## src/rtl/spi_pkg.sv

```systemverilog
// Shared definitions for the SPI memory slave data path: default word width,
// the word type and the bit-counter width helper.
package spi_pkg;

    localparam int SPI_WORD_W = 8;

    typedef logic [SPI_WORD_W-1:0] spi_word_t;

    // Wide enough to hold the values 0..width inclusive.
    function automatic int cnt_width(input int width);
        return $clog2(width + 1);
    endfunction

endpackage

```

## src/rtl/spi_shift_register_if.sv

```systemverilog
// Control and data bundle of the SPI shift register.
// Counter outputs exist only when SHIFTREG_BITCNT_EN is defined.
interface spi_shift_register_if
    import spi_pkg::*;
#(
    parameter int WIDTH = SPI_WORD_W
);

    localparam int CNT_W = cnt_width(WIDTH);

    logic             peripheralClkEdge;
    logic             parallelLoad;
    logic [WIDTH-1:0] parallelDataIn;
    logic             serialDataIn;
    logic [WIDTH-1:0] parallelDataOut;
    logic             serialDataOut;
`ifdef SHIFTREG_BITCNT_EN
    logic [CNT_W-1:0] bitCount;
    logic             wordDone;
`endif

    modport master (
        output peripheralClkEdge,
        output parallelLoad,
        output parallelDataIn,
        output serialDataIn,
        input  parallelDataOut,
        input  serialDataOut
`ifdef SHIFTREG_BITCNT_EN
        ,
        input  bitCount,
        input  wordDone
`endif
    );

    modport slave (
        input  peripheralClkEdge,
        input  parallelLoad,
        input  parallelDataIn,
        input  serialDataIn,
        output parallelDataOut,
        output serialDataOut
`ifdef SHIFTREG_BITCNT_EN
        ,
        output bitCount,
        output wordDone
`endif
    );

endinterface

```

## src/rtl/spi_bit_counter.sv

```systemverilog
// Counts shifts within a word and pulses word_done for one clk after the
// WIDTH-th shift; a parallel load clears the count and suppresses the pulse.
module spi_bit_counter
    import spi_pkg::*;
#(
    parameter int WIDTH = SPI_WORD_W,
    parameter int CNT_W = cnt_width(WIDTH)
) (
    input  logic             clk,
    input  logic             rst_n,
    input  logic             load,
    input  logic             shift,
    output logic [CNT_W-1:0] bit_count,
    output logic             word_done
);

    localparam logic [CNT_W-1:0] LAST = CNT_W'(WIDTH - 1);

    always_ff @(posedge clk or negedge rst_n) begin
        if (!rst_n) begin
            bit_count <= '0;
            word_done <= 1'b0;
        end else if (load) begin
            bit_count <= '0;
            word_done <= 1'b0;
        end else if (shift) begin
            if (bit_count == LAST) begin
                bit_count <= '0;
                word_done <= 1'b1;
            end else begin
                bit_count <= bit_count + 1'b1;
                word_done <= 1'b0;
            end
        end else begin
            word_done <= 1'b0;
        end
    end

endmodule

```

## src/rtl/spi_shift_register.sv

```systemverilog
// PIPO/SISO shift register forming the SPI slave data path; shifts MSB-first.
// Optional shift counter enabled by defining SHIFTREG_BITCNT_EN.
module spi_shift_register
    import spi_pkg::*;
#(
    parameter int WIDTH = SPI_WORD_W
) (
    input  logic                 clk,
    input  logic                 rst_n,
    spi_shift_register_if.slave  bus
);

    logic [WIDTH-1:0] shreg;

    // Load takes priority over a coincident shift edge.
    always_ff @(posedge clk or negedge rst_n) begin
        if (!rst_n) begin
            shreg <= '0;
        end else if (bus.parallelLoad) begin
            shreg <= bus.parallelDataIn;
        end else if (bus.peripheralClkEdge) begin
            shreg <= {shreg[WIDTH-2:0], bus.serialDataIn};
        end
    end

    assign bus.parallelDataOut = shreg;
    assign bus.serialDataOut   = shreg[WIDTH-1];

`ifdef SHIFTREG_BITCNT_EN
    spi_bit_counter #(
        .WIDTH (WIDTH)
    ) u_bit_counter (
        .clk       (clk),
        .rst_n     (rst_n),
        .load      (bus.parallelLoad),
        .shift     (bus.peripheralClkEdge),
        .bit_count (bus.bitCount),
        .word_done (bus.wordDone)
    );
`endif

endmodule

```

## src/flat_wrapper.sv

```systemverilog
// flat-port wrapper written by rule: the top's interface ports become plain ports
module spi_shift_register_flat import spi_pkg::*;
#(
    parameter int WIDTH = SPI_WORD_W
)
  (clk, rst_n, bus_peripheralClkEdge, bus_parallelLoad, bus_parallelDataIn, bus_serialDataIn, bus_parallelDataOut, bus_serialDataOut);
  spi_shift_register_if #(.WIDTH(WIDTH)) bus_i ();
  input  logic clk;
  input  logic rst_n;
  input wire logic [$bits(bus_i.peripheralClkEdge)-1:0] bus_peripheralClkEdge;
  input wire logic [$bits(bus_i.parallelLoad)-1:0] bus_parallelLoad;
  input wire logic [$bits(bus_i.parallelDataIn)-1:0] bus_parallelDataIn;
  input wire logic [$bits(bus_i.serialDataIn)-1:0] bus_serialDataIn;
  output wire logic [$bits(bus_i.parallelDataOut)-1:0] bus_parallelDataOut;
  output wire logic [$bits(bus_i.serialDataOut)-1:0] bus_serialDataOut;
  assign bus_i.peripheralClkEdge = bus_peripheralClkEdge;
  assign bus_i.parallelLoad = bus_parallelLoad;
  assign bus_i.parallelDataIn = bus_parallelDataIn;
  assign bus_i.serialDataIn = bus_serialDataIn;
  assign bus_parallelDataOut = bus_i.parallelDataOut;
  assign bus_serialDataOut = bus_i.serialDataOut;
  spi_shift_register #(.WIDTH(WIDTH)) u_core (.clk(clk), .rst_n(rst_n), .bus(bus_i));
endmodule
```

## config.mk

```make
export PLATFORM = asap7
export DESIGN_NAME = spi_shift_register_flat
export DESIGN_NICKNAME = d
export VERILOG_FILES = /design/src/rtl/spi_pkg.sv /design/src/rtl/spi_shift_register_if.sv /design/src/rtl/spi_bit_counter.sv /design/src/rtl/spi_shift_register.sv /design/src/flat_wrapper.sv
export SDC_FILE = /design/constraint.sdc
export NUM_CORES = 1
export LEC_CHECK = 0
export BUFFER_PORTS_ARGS = -buffer_cell BUFx2_ASAP7_75t_R
export CORE_AREA = 1 1 5.1 5.3
export CORNER = TC
export CTS_CLUSTER_DIAMETER = 30
export DETAILED_ROUTE_END_ITERATION = 8
export DIE_AREA = 0 0 6.1 6.3
export GPL_ROUTABILITY_DRIVEN = 0
export PLACE_DENSITY = 0.72
export SYNTH_ARGS = -nofsm -noshare
export SYNTH_HDL_FRONTEND = slang
export SYNTH_SLANG_ARGS = --single-unit
```

## constraint.sdc

```tcl
# times in ps, capacitances in fF
create_clock -name clk -period 125 [get_ports clk]
set_input_delay 6.25 -clock clk [delete_from_list [all_inputs] [get_ports clk]]
set_output_delay 6.25 -clock clk [all_outputs]
set_load 3 [all_outputs]
```

Word level (Yosys, flattened, before mapping)

Index checks and enable logic that the tools add are counted.

Register bits: 8
Bits of input ports: 13
Output and inout port bits: 9
Word-level logic and storage cells: 4

Mux-type cells: 2
Reductions and logical operators: 1

Operators with widths:

| cell               | count |
|---|---|
| 8-bit 2-to-1 mux   | 2 |
| 2-bit nonzero test | 1 |

Longest topological paths before layout

Gate-level depths: netlist (run 1).

Word-level depth: 2
Mapped depth: 5
Mapped depth without buffers: 3

Least setup slack after synthesis (run 1)

No wires, ideal clock.

Kind: register to register
Start: register, netlist name u_core.bus.parallelDataOut[4]
End: register u_core.shreg[4] (netlist: u_core.bus.parallelDataOut[4])
Library setup time: 18.8 ps
Arrival time: 132.2 ps
Data required time: 106.2 ps
Slack: -26.0 ps
Cell stages (with the launch flop): 4
Buffers on the path: 0
Clock period less this slack: 151.0 ps
Path through: DFFASRHQNx1 -> INVx1 -> OA211x2 -> AO21x2

RTL lines:

| item                 | line                     | text |
|---|---|---|
| to (signal assigned) | spi_shift_register.sv:20 | `shreg <= bus.parallelDataIn;` |
| to (signal assigned) | spi_shift_register.sv:22 | `shreg <= {shreg[WIDTH-2:0], bus.serialDataIn};` |
| to (decl)            | spi_shift_register.sv:13 | `logic [WIDTH-1:0] shreg;` |

Worst setup path in the final report (run 1)

Start: register u_core.shreg[2] (netlist: u_core.bus.parallelDataOut[2])
End: register u_core.shreg[3] (netlist: u_core.bus.parallelDataOut[3])

Word-level cells in the longest chain between the ends: 2

RTL lines:

| item             | line                     | text |
|---|---|---|
| 8-bit 2-to-1 mux | spi_shift_register.sv:21 | `end else if (bus.peripheralClkEdge) begin` |
| 8-bit 2-to-1 mux | spi_shift_register.sv:19 | `end else if (bus.parallelLoad) begin` |

No other way between the ends. The select of a mux whose other input is x is not followed.
A chain may end at the register's enable or synchronous reset.

==> results of run 1 <==
cell usage in the layout (no fill, tap or decap):
| cell | count |
|---|---|
| TIEHIx1_ASAP7_75t_R | 8 |
| BUFx2_ASAP7_75t_R | 26 |
| BUFx3_ASAP7_75t_R | 5 |
| BUFx6f_ASAP7_75t_R | 9 |
| NOR2x1_ASAP7_75t_R | 1 |
| OA211x2_ASAP7_75t_R | 7 |
| OR3x1_ASAP7_75t_R | 1 |
| INVx1_ASAP7_75t_R | 1 |
| NAND2x1_ASAP7_75t_R | 7 |
| AO21x1_ASAP7_75t_R | 6 |
| AND2x2_ASAP7_75t_R | 1 |
| INVx2_ASAP7_75t_R | 8 |
| DFFASRHQNx1_ASAP7_75t_R | 8 |
| AO21x2_ASAP7_75t_R | 1 |
| OA21x2_ASAP7_75t_R | 1 |
layer usage:
metal  up-vias  GRT usage, %  wire, um
M6           0             0         0
M5           0          2.94         8
M7           -             0         0
M2         304          9.54        50
M4          13          3.21        16
M1         228             -         -
M3          37          8.79        64
layout make-up:
class / instances / area [um2]
sequential: 8 / 3.03
tap: 30 / 0.875
timing repair buffer: 37 / 3.43
tie: 8 / 0.350
fill: 94 / 5.57
clock buffer: 3 / 0.219
inverter: 9 / 0.510
multi-input combinational: 25 / 2.42
where the power goes:
part           internal (mW)  leakage (nW)  switching [mW]  total [mW]
Sequential            0.0700          1.42         0.00698      0.0770
Combinational         0.0483          6.26          0.0341      0.0824
Clock                 0.0246         0.205          0.0258      0.0504
Total                  0.143          7.89          0.0669       0.210
metrics by stage:
stage          hold WS [ps]  utilization [%]
2_1_floorplan         -14.9                -
3_3_place_gp           6.68             55.3
3_5_place_dp           6.68             55.3
4_1_cts                4.05             66.0
5_1_grt                3.32             66.0
6_report               4.32             66.0
path summary, 6_finish.rpt:
path / start / end / cells after the start
worst max-delay path: u_core.bus.parallelDataOut[2] / u_core.bus.parallelDataOut[3] / 4
worst min-delay path: bus_parallelDataIn[3] / u_core.bus.parallelDataOut[3] / 3
worst max register to register: u_core.bus.parallelDataOut[2] / u_core.bus.parallelDataOut[3] / 4
worst min register to register: u_core.bus.parallelDataOut[7] / u_core.bus.parallelDataOut[7] / 3
max in group asynchronous: rst_n / u_core.bus.parallelDataOut[5] / 4
min in group asynchronous: rst_n / u_core.bus.parallelDataOut[0] / 4
repair_timing:
action / 4_1_cts / 5_1_grt
endpoints found under the setup margin: 17 / 17
gates cloned: 0 / 0
gates resized for setup: 22 / 0
setup buffers: 1 / 0
hold endpoints to repair: 16 / 0
pin swaps: 4 / 2
hold buffers: 11 / 0
cells by family after synthesis:
family | count (synthesis) | synth area share, %
compound gates | 15 | 23.9
flops | 8 | 46.8
buf+inv | 13 | 15.1
other cells | 1 | 0.676
simple gates | 10 | 13.5
worst max-delay path, delay by kind of cell, from the launching register on:
| family | cells | cell delay [ps] |
|---|---|---|
| simple gates | 1 | 11 |
| flops | 1 | 66 |
| buf+inv | 1 | 25 |
| compound gates | 2 | 44 |
==> reports/summary.md, run 1 <==
The run finished, with violations left. The checks that failed: setup timing. Among all flip-flop cells after synthesis, the most frequent one is DFFASRHQNx1_ASAP7_75t_R. The worst hold path belongs to the class in -> reg. For the area of the mapped netlist, the log shows 6.47 um2. The run gives 582 as the number of global-route vias before repair. Derived from the worst setup path, the maximum achievable clock frequency is 6180 MHz. The maximum fanout along the worst path came out at 2. After clock tree synthesis, the clock-pin slew on the worst setup and hold paths is 16 ps.

Cells with a size suffix above 1 make up 64.4% of the layout. Area share of the leading cell type in the synthesized netlist: 46.8%. The number of max-capacitance violations reported is 0. The power per unit of standard cell area is 19400 nW/um2. For the finished layout, the period the worst path requires is 162 ps. Counting flops with an async set or reset pin after synthesis yields a share of 100%. The maximum clock insertion buffer count was 2; the post-synthesis sequential element count was 8.

In this run, placement finished with an instance count of 105. The tools report the TritonCTS buffer count as 3. The number of warnings issued by yosys was 1. For this configuration, the core starts out at a cell density of 39.5%. The highest ir drop seen on vdd was 0.00591 V; the overall overflow remaining after global route was 0. In this run the cell area measured after placement is 9.07 um2.

The total area inside the core boundary comes to 16.4 um2. The tools report the total clock sinks as 8. The number of buffers inserted by port buffering was 21; the clock latency on the worst-skew pair was 37 ps. In this run the static leakage power is 7.89 nW. The wire-length estimate of the detail-placed layout is 101 um. A synthesized cell averages 0.138 um2. The die covers 38.4 um2.

After the first detailed-routing iteration, the DRC count stood at 5. The flop-to-flop setup slack is -37 ps, and the count of different cell masters after synthesis is 16. TritonCTS built the clock tree. The area growth from synthesis to layout is 67.3%.

Synthesis produced 47 cells. Wires add up to 139 um. The run gives 105 as the net total in the final layout. Slowest cell on the critical path: DFFASRHQNx1_ASAP7_75t_R.

Setup violations remaining at the end of the flow were counted as 17. In this design, the stage delay of the slowest critical-path cell is 66 ps. The design draws 0.210 mW. STA classifies the critical path endpoint as a flip-flop.

Routed via count divided by cell count: 4.85. For this run, design rule violations remaining after detail routing come to 0. The finished layout holds 120 standard cells, fillers aside. Worst setup slack after placement: -22.2 ps. For this run, the register share of the synthesized area comes to 46.8%. The remaining antenna violation count after routing was 0. Dividing the detail-routed wire length by the instance count gives 1.16 um. Clock skew on the completed layout was measured at 2.05 ps. Across every metal layer, demand over resource in global routing totals 4.92%. Entering global routing, the biggest net connects 17 pins. For the final routed database, the setup TNS stands at -413 ps.

For the worst setup path, the data required time is 147 ps. Count of boundary I/O pins: 22. For the pin with the worst max-slew slack, the measured transition is 65.5 ps. In the post-synthesis netlist, the biggest area contributors are DFFASRHQNx1_ASAP7_75t_R 47%, OA211x2_ASAP7_75t_R 13%, NAND2x1_ASAP7_75t_R 9.5%. For the maximum level of the CTS H-tree, the log shows 1. The number of hold violations in the final report was 0. The total number of vias is 582. Setup repair after global routing could not meet its margin everywhere.

The worst setup path is of the reg -> reg kind. The floorplan has 15 rows. The run gives 0 as the number of antenna cells inserted.

The die is 6.10 um wide. Walking the worst path, the cells encountered are BUFx3, NAND2x1, OA211x2, AO21x1. For the final worst-path setup slack, the log shows -36.9 ps. STA puts the critical path data arrival time at 184 ps.

With fillers left out, the area of the finished cells amounts to 10.8 um2. The worst-case headroom to the max-slew limit is 79.5%. STA classifies the critical path startpoint as a flip-flop.

DFFASRHQNx1_ASAP7_75t_R takes more of the synthesized area than any other cell. The register with the most flip-flops in the layout has 8 of them. The number of search-and-repair iterations in the first detailed-routing pass was 2; the vertical die dimension was 6.30 um. By count the netlist is led by 8 x DFFASRHQNx1_ASAP7_75t_R, 8 x INVx1_ASAP7_75t_R, 7 x NAND2x1_ASAP7_75t_R, 7 x OA211x2_ASAP7_75t_R, 6 x AO21x1_ASAP7_75t_R. The first global-routing pass estimated 237 um of wire.

The final worst-path cycle share is 130%. The final number of max-transition violations came out at 0. CTS placed an instance of BUFx2_ASAP7_75t_R at the clock tree root.
(Power assumes the default switching activity.)
==> run 2, diff against run 1 <==
BUFFER_PORTS_ARGS = -buffer_cell BUFx4_ASAP7_75t_R   (was -buffer_cell BUFx2_ASAP7_75t_R)
CORE_AREA = unset   (was 1 1 5.1 5.3)
CORE_MARGIN = 1   (was unset)
CORE_UTILIZATION = 35   (was unset)
DIE_AREA = unset   (was 0 0 6.1 6.3)
PLACE_DENSITY = 0.66   (was 0.72)
RECOVER_POWER = 100   (was unset)
==> run 2 against run 1 <==
  * Register-to-register slack hardly changed
  * Combinational power is 11% higher
  * Global-route usage is 0.10 points higher
  * Clock-buffer cell count stayed put
  * Total power is 3.2% higher
  * The run still ends with setup timing unresolved
  * Sequential share of layout area is 1.5 points lower
  * First-iteration DRC count grew to 4.4 times the previous value
  * Routed wire length is 3.6% higher
  * Non-clock buffer count is 2 higher
  * Core utilization is 0.12 points higher
  * Setup slack worse by 1.1 ps
==> reports/summary.md, run 2 (synthesis results as in run 1) <==
Dividing the detail-routed wire length by the instance count gives 1.18 um. The final worst-path cycle share is 130%. The static leakage is 8.85 nW. The final layout contains routed wiring with a total length of 144 um. Port buffering added 21 buffers. The maximum fanout along the worst path is 2, and the layout cell share with drive strength beyond 1 is 65.2%. Setup repair after global routing could not meet its margin everywhere. Setup violations remaining at the end of the flow were counted as 17. Critical setup path kind: reg -> reg. Dividing total power by cell area gives a power density of 18900 nW/um2. The die is 6.30 um tall. Width of the die: 6.30 um. For the worst setup path, the data required time is 145 ps. The net total in the final layout came out at 107. The source of the critical timing path is u_core.bus.parallelDataOut[2]. The final reports fail on setup timing. For the post-layout total power, the log shows 0.216 mW. The CTS clock-pin slew for the worst setup and hold paths works out to 15 ps. The overall overflow remaining after global route is 0. The top achievable clock speed was 6130 MHz; the final HPWL from detailed placement was 105 um.

The full die area is 39.7 um2, and the shortest period the worst path allows is 163 ps. The post-route cell area came out at 11.4 um2. Number of max-capacitance violations reported: 0. The floorplan step defined a core boundary enclosing 17.3 um2.

The post-route clock skew was 1.86 ps. The flow ran to the end, but the final reports show violations. The tightest min-delay check is of the in -> async type.

The startpoint type of the worst setup path was a flip-flop. TritonCTS built the clock tree. The clock latency on the worst-skew pair was 37 ps; the total number of vias was 582.

Global routing used 5.02% of the available tracks across all layers. The worst path arrival time is 183 ps. The run gives 0 as the number of hold violations in the final report. The most critical setup path has its endpoint at u_core.bus.parallelDataOut[3].

Entering global routing, the biggest net connects 17 pins. The number of antenna diodes in the final layout is 0. The flip-flop count of the largest register after layout works out to 8. Relative to the synthesized area, the layout overhead comes to 76.6%. For this run, the detailed router's first-pass iteration total came to 2. After detailed routing, the number of vias per cell comes to 4.77.

The most frequent standard cell in the layout excluding fill and tap cells was BUFx2_ASAP7_75t_R. The worst setup path is captured at a flip-flop. The TritonCTS buffer count was 3.

Once the floorplan was initialized, standard cells occupied 37.5% of the core. In this run the critical register-to-register path is captured at u_core.bus.parallelDataOut[3]. Reg-to-reg startpoint: u_core.bus.parallelDataOut[2].

The number of DRC markers in iteration 0 came out at 22. Number of cells on the worst reg-to-reg path: 4. The count of boundary I/O pins came out at 22. The final number of max-transition violations is 0, and the row count is 15.

The post-placement cell area is 9.77 um2, and the first-pass GRT wire length is 261 um. After filler insertion, the fill cell instance count of the layout stands at 110. The run gives 87.2% as the worst-case headroom to the max-slew limit.

Clock tree synthesis found a total of 8 sinks. The tools report the maximum clock insertion buffer count as 2. Once detail routing completed, the nets flagged for antenna violations numbered 0. The logs give 0 for the remaining routing DRC violations and -38.1 ps for the final worst-path setup slack.

Clock tree synthesis selected as its root buffer the cell BUFx2_ASAP7_75t_R. Setup slack on the worst reg-to-reg path comes out at -38 ps. The highest ir drop seen on vdd is 0.00522 V. The library cells used most frequently in the layout, excluding fill and tap cells, are 13 x BUFx2_ASAP7_75t_R, 12 x BUFx4_ASAP7_75t_R, 10 x BUFx6f_ASAP7_75t_R. Maximum level of the CTS H-tree: 1. The slew at the pin with the worst max-slew slack is 40.9 ps. The number of global-route vias before repair was 635.
==> run 2: repair_timing <==
item                                   in CTS  in global routing
pin swaps                                   5                  3
endpoints found under the hold margin      16                  0
setup endpoints to repair                  17                 17
setup buffers                               3                  0
cloned                                      0                  0
resized for setup                          18                  1
hold buffers                               10                  0
==> run 2: worst min-delay path by stage <==
stage,start,end,slack (ps),cells past startpoint
after floorplan,rst_n,u_core.bus.parallelDataOut[0],-15,0
after global placement,rst_n,u_core.bus.parallelDataOut[6],8,1
after detailed placement,rst_n,u_core.bus.parallelDataOut[0],8,1
after CTS,rst_n,u_core.bus.parallelDataOut[0],2,3
after global routing,rst_n,u_core.bus.parallelDataOut[7],3,3
final,rst_n,u_core.bus.parallelDataOut[5],3,3
==> run 2: worst max-delay path: stages (launching register included) <==
cell and delay [ps]:
DFFASRHQNx1_ASAP7_75t_R 66, BUFx3_ASAP7_75t_R 26, NAND2x1_ASAP7_75t_R 11, OA211x2_ASAP7_75t_R 27, AO21x1_ASAP7_75t_R 16
==> run 2: power by group <==
group / internal (mW) / switching, mW
Sequential: 0.0700 / 0.00672
Clock: 0.0245 / 0.0240
Combinational: 0.0559 / 0.0353
==> run 2: layout make-up <==
cell class	count	area [um2]	area share (%)
clock buffers	3	0.219	1.91
flip-flops and latches	8	3.03	26.5
repair buffers	39	4.02	35.2
multi-input cells	25	2.42	21.2
inverters	9	0.510	4.46
well taps	30	0.875	7.65
tie cells	8	0.350	3.06
==> run 2: layer usage <==
metal,wire length (um),GRT usage (%),up-vias
M2,53,9.81,293
M4,16,2.99,8
M5,6,1.69,0
M3,67,10.0,49
M7,0,0,-
M6,0,0,0
M1,-,-,232
==> run 2: stage by stage <==
step                utilization (%)  hold slack [ps]  TNS, ps  setup slack (ps)  instances
finish                         66.2             2.94     -443             -38.1        122
global placement               56.5             8.28     -140             -21.3        106
global route                   66.2             3.14     -517             -40.9        122
CTS                            66.0             1.72     -449             -37.7        122
floorplan                         -            -14.9     -129             -18.4         54
detailed placement             56.5             8.23     -151             -22.6        106
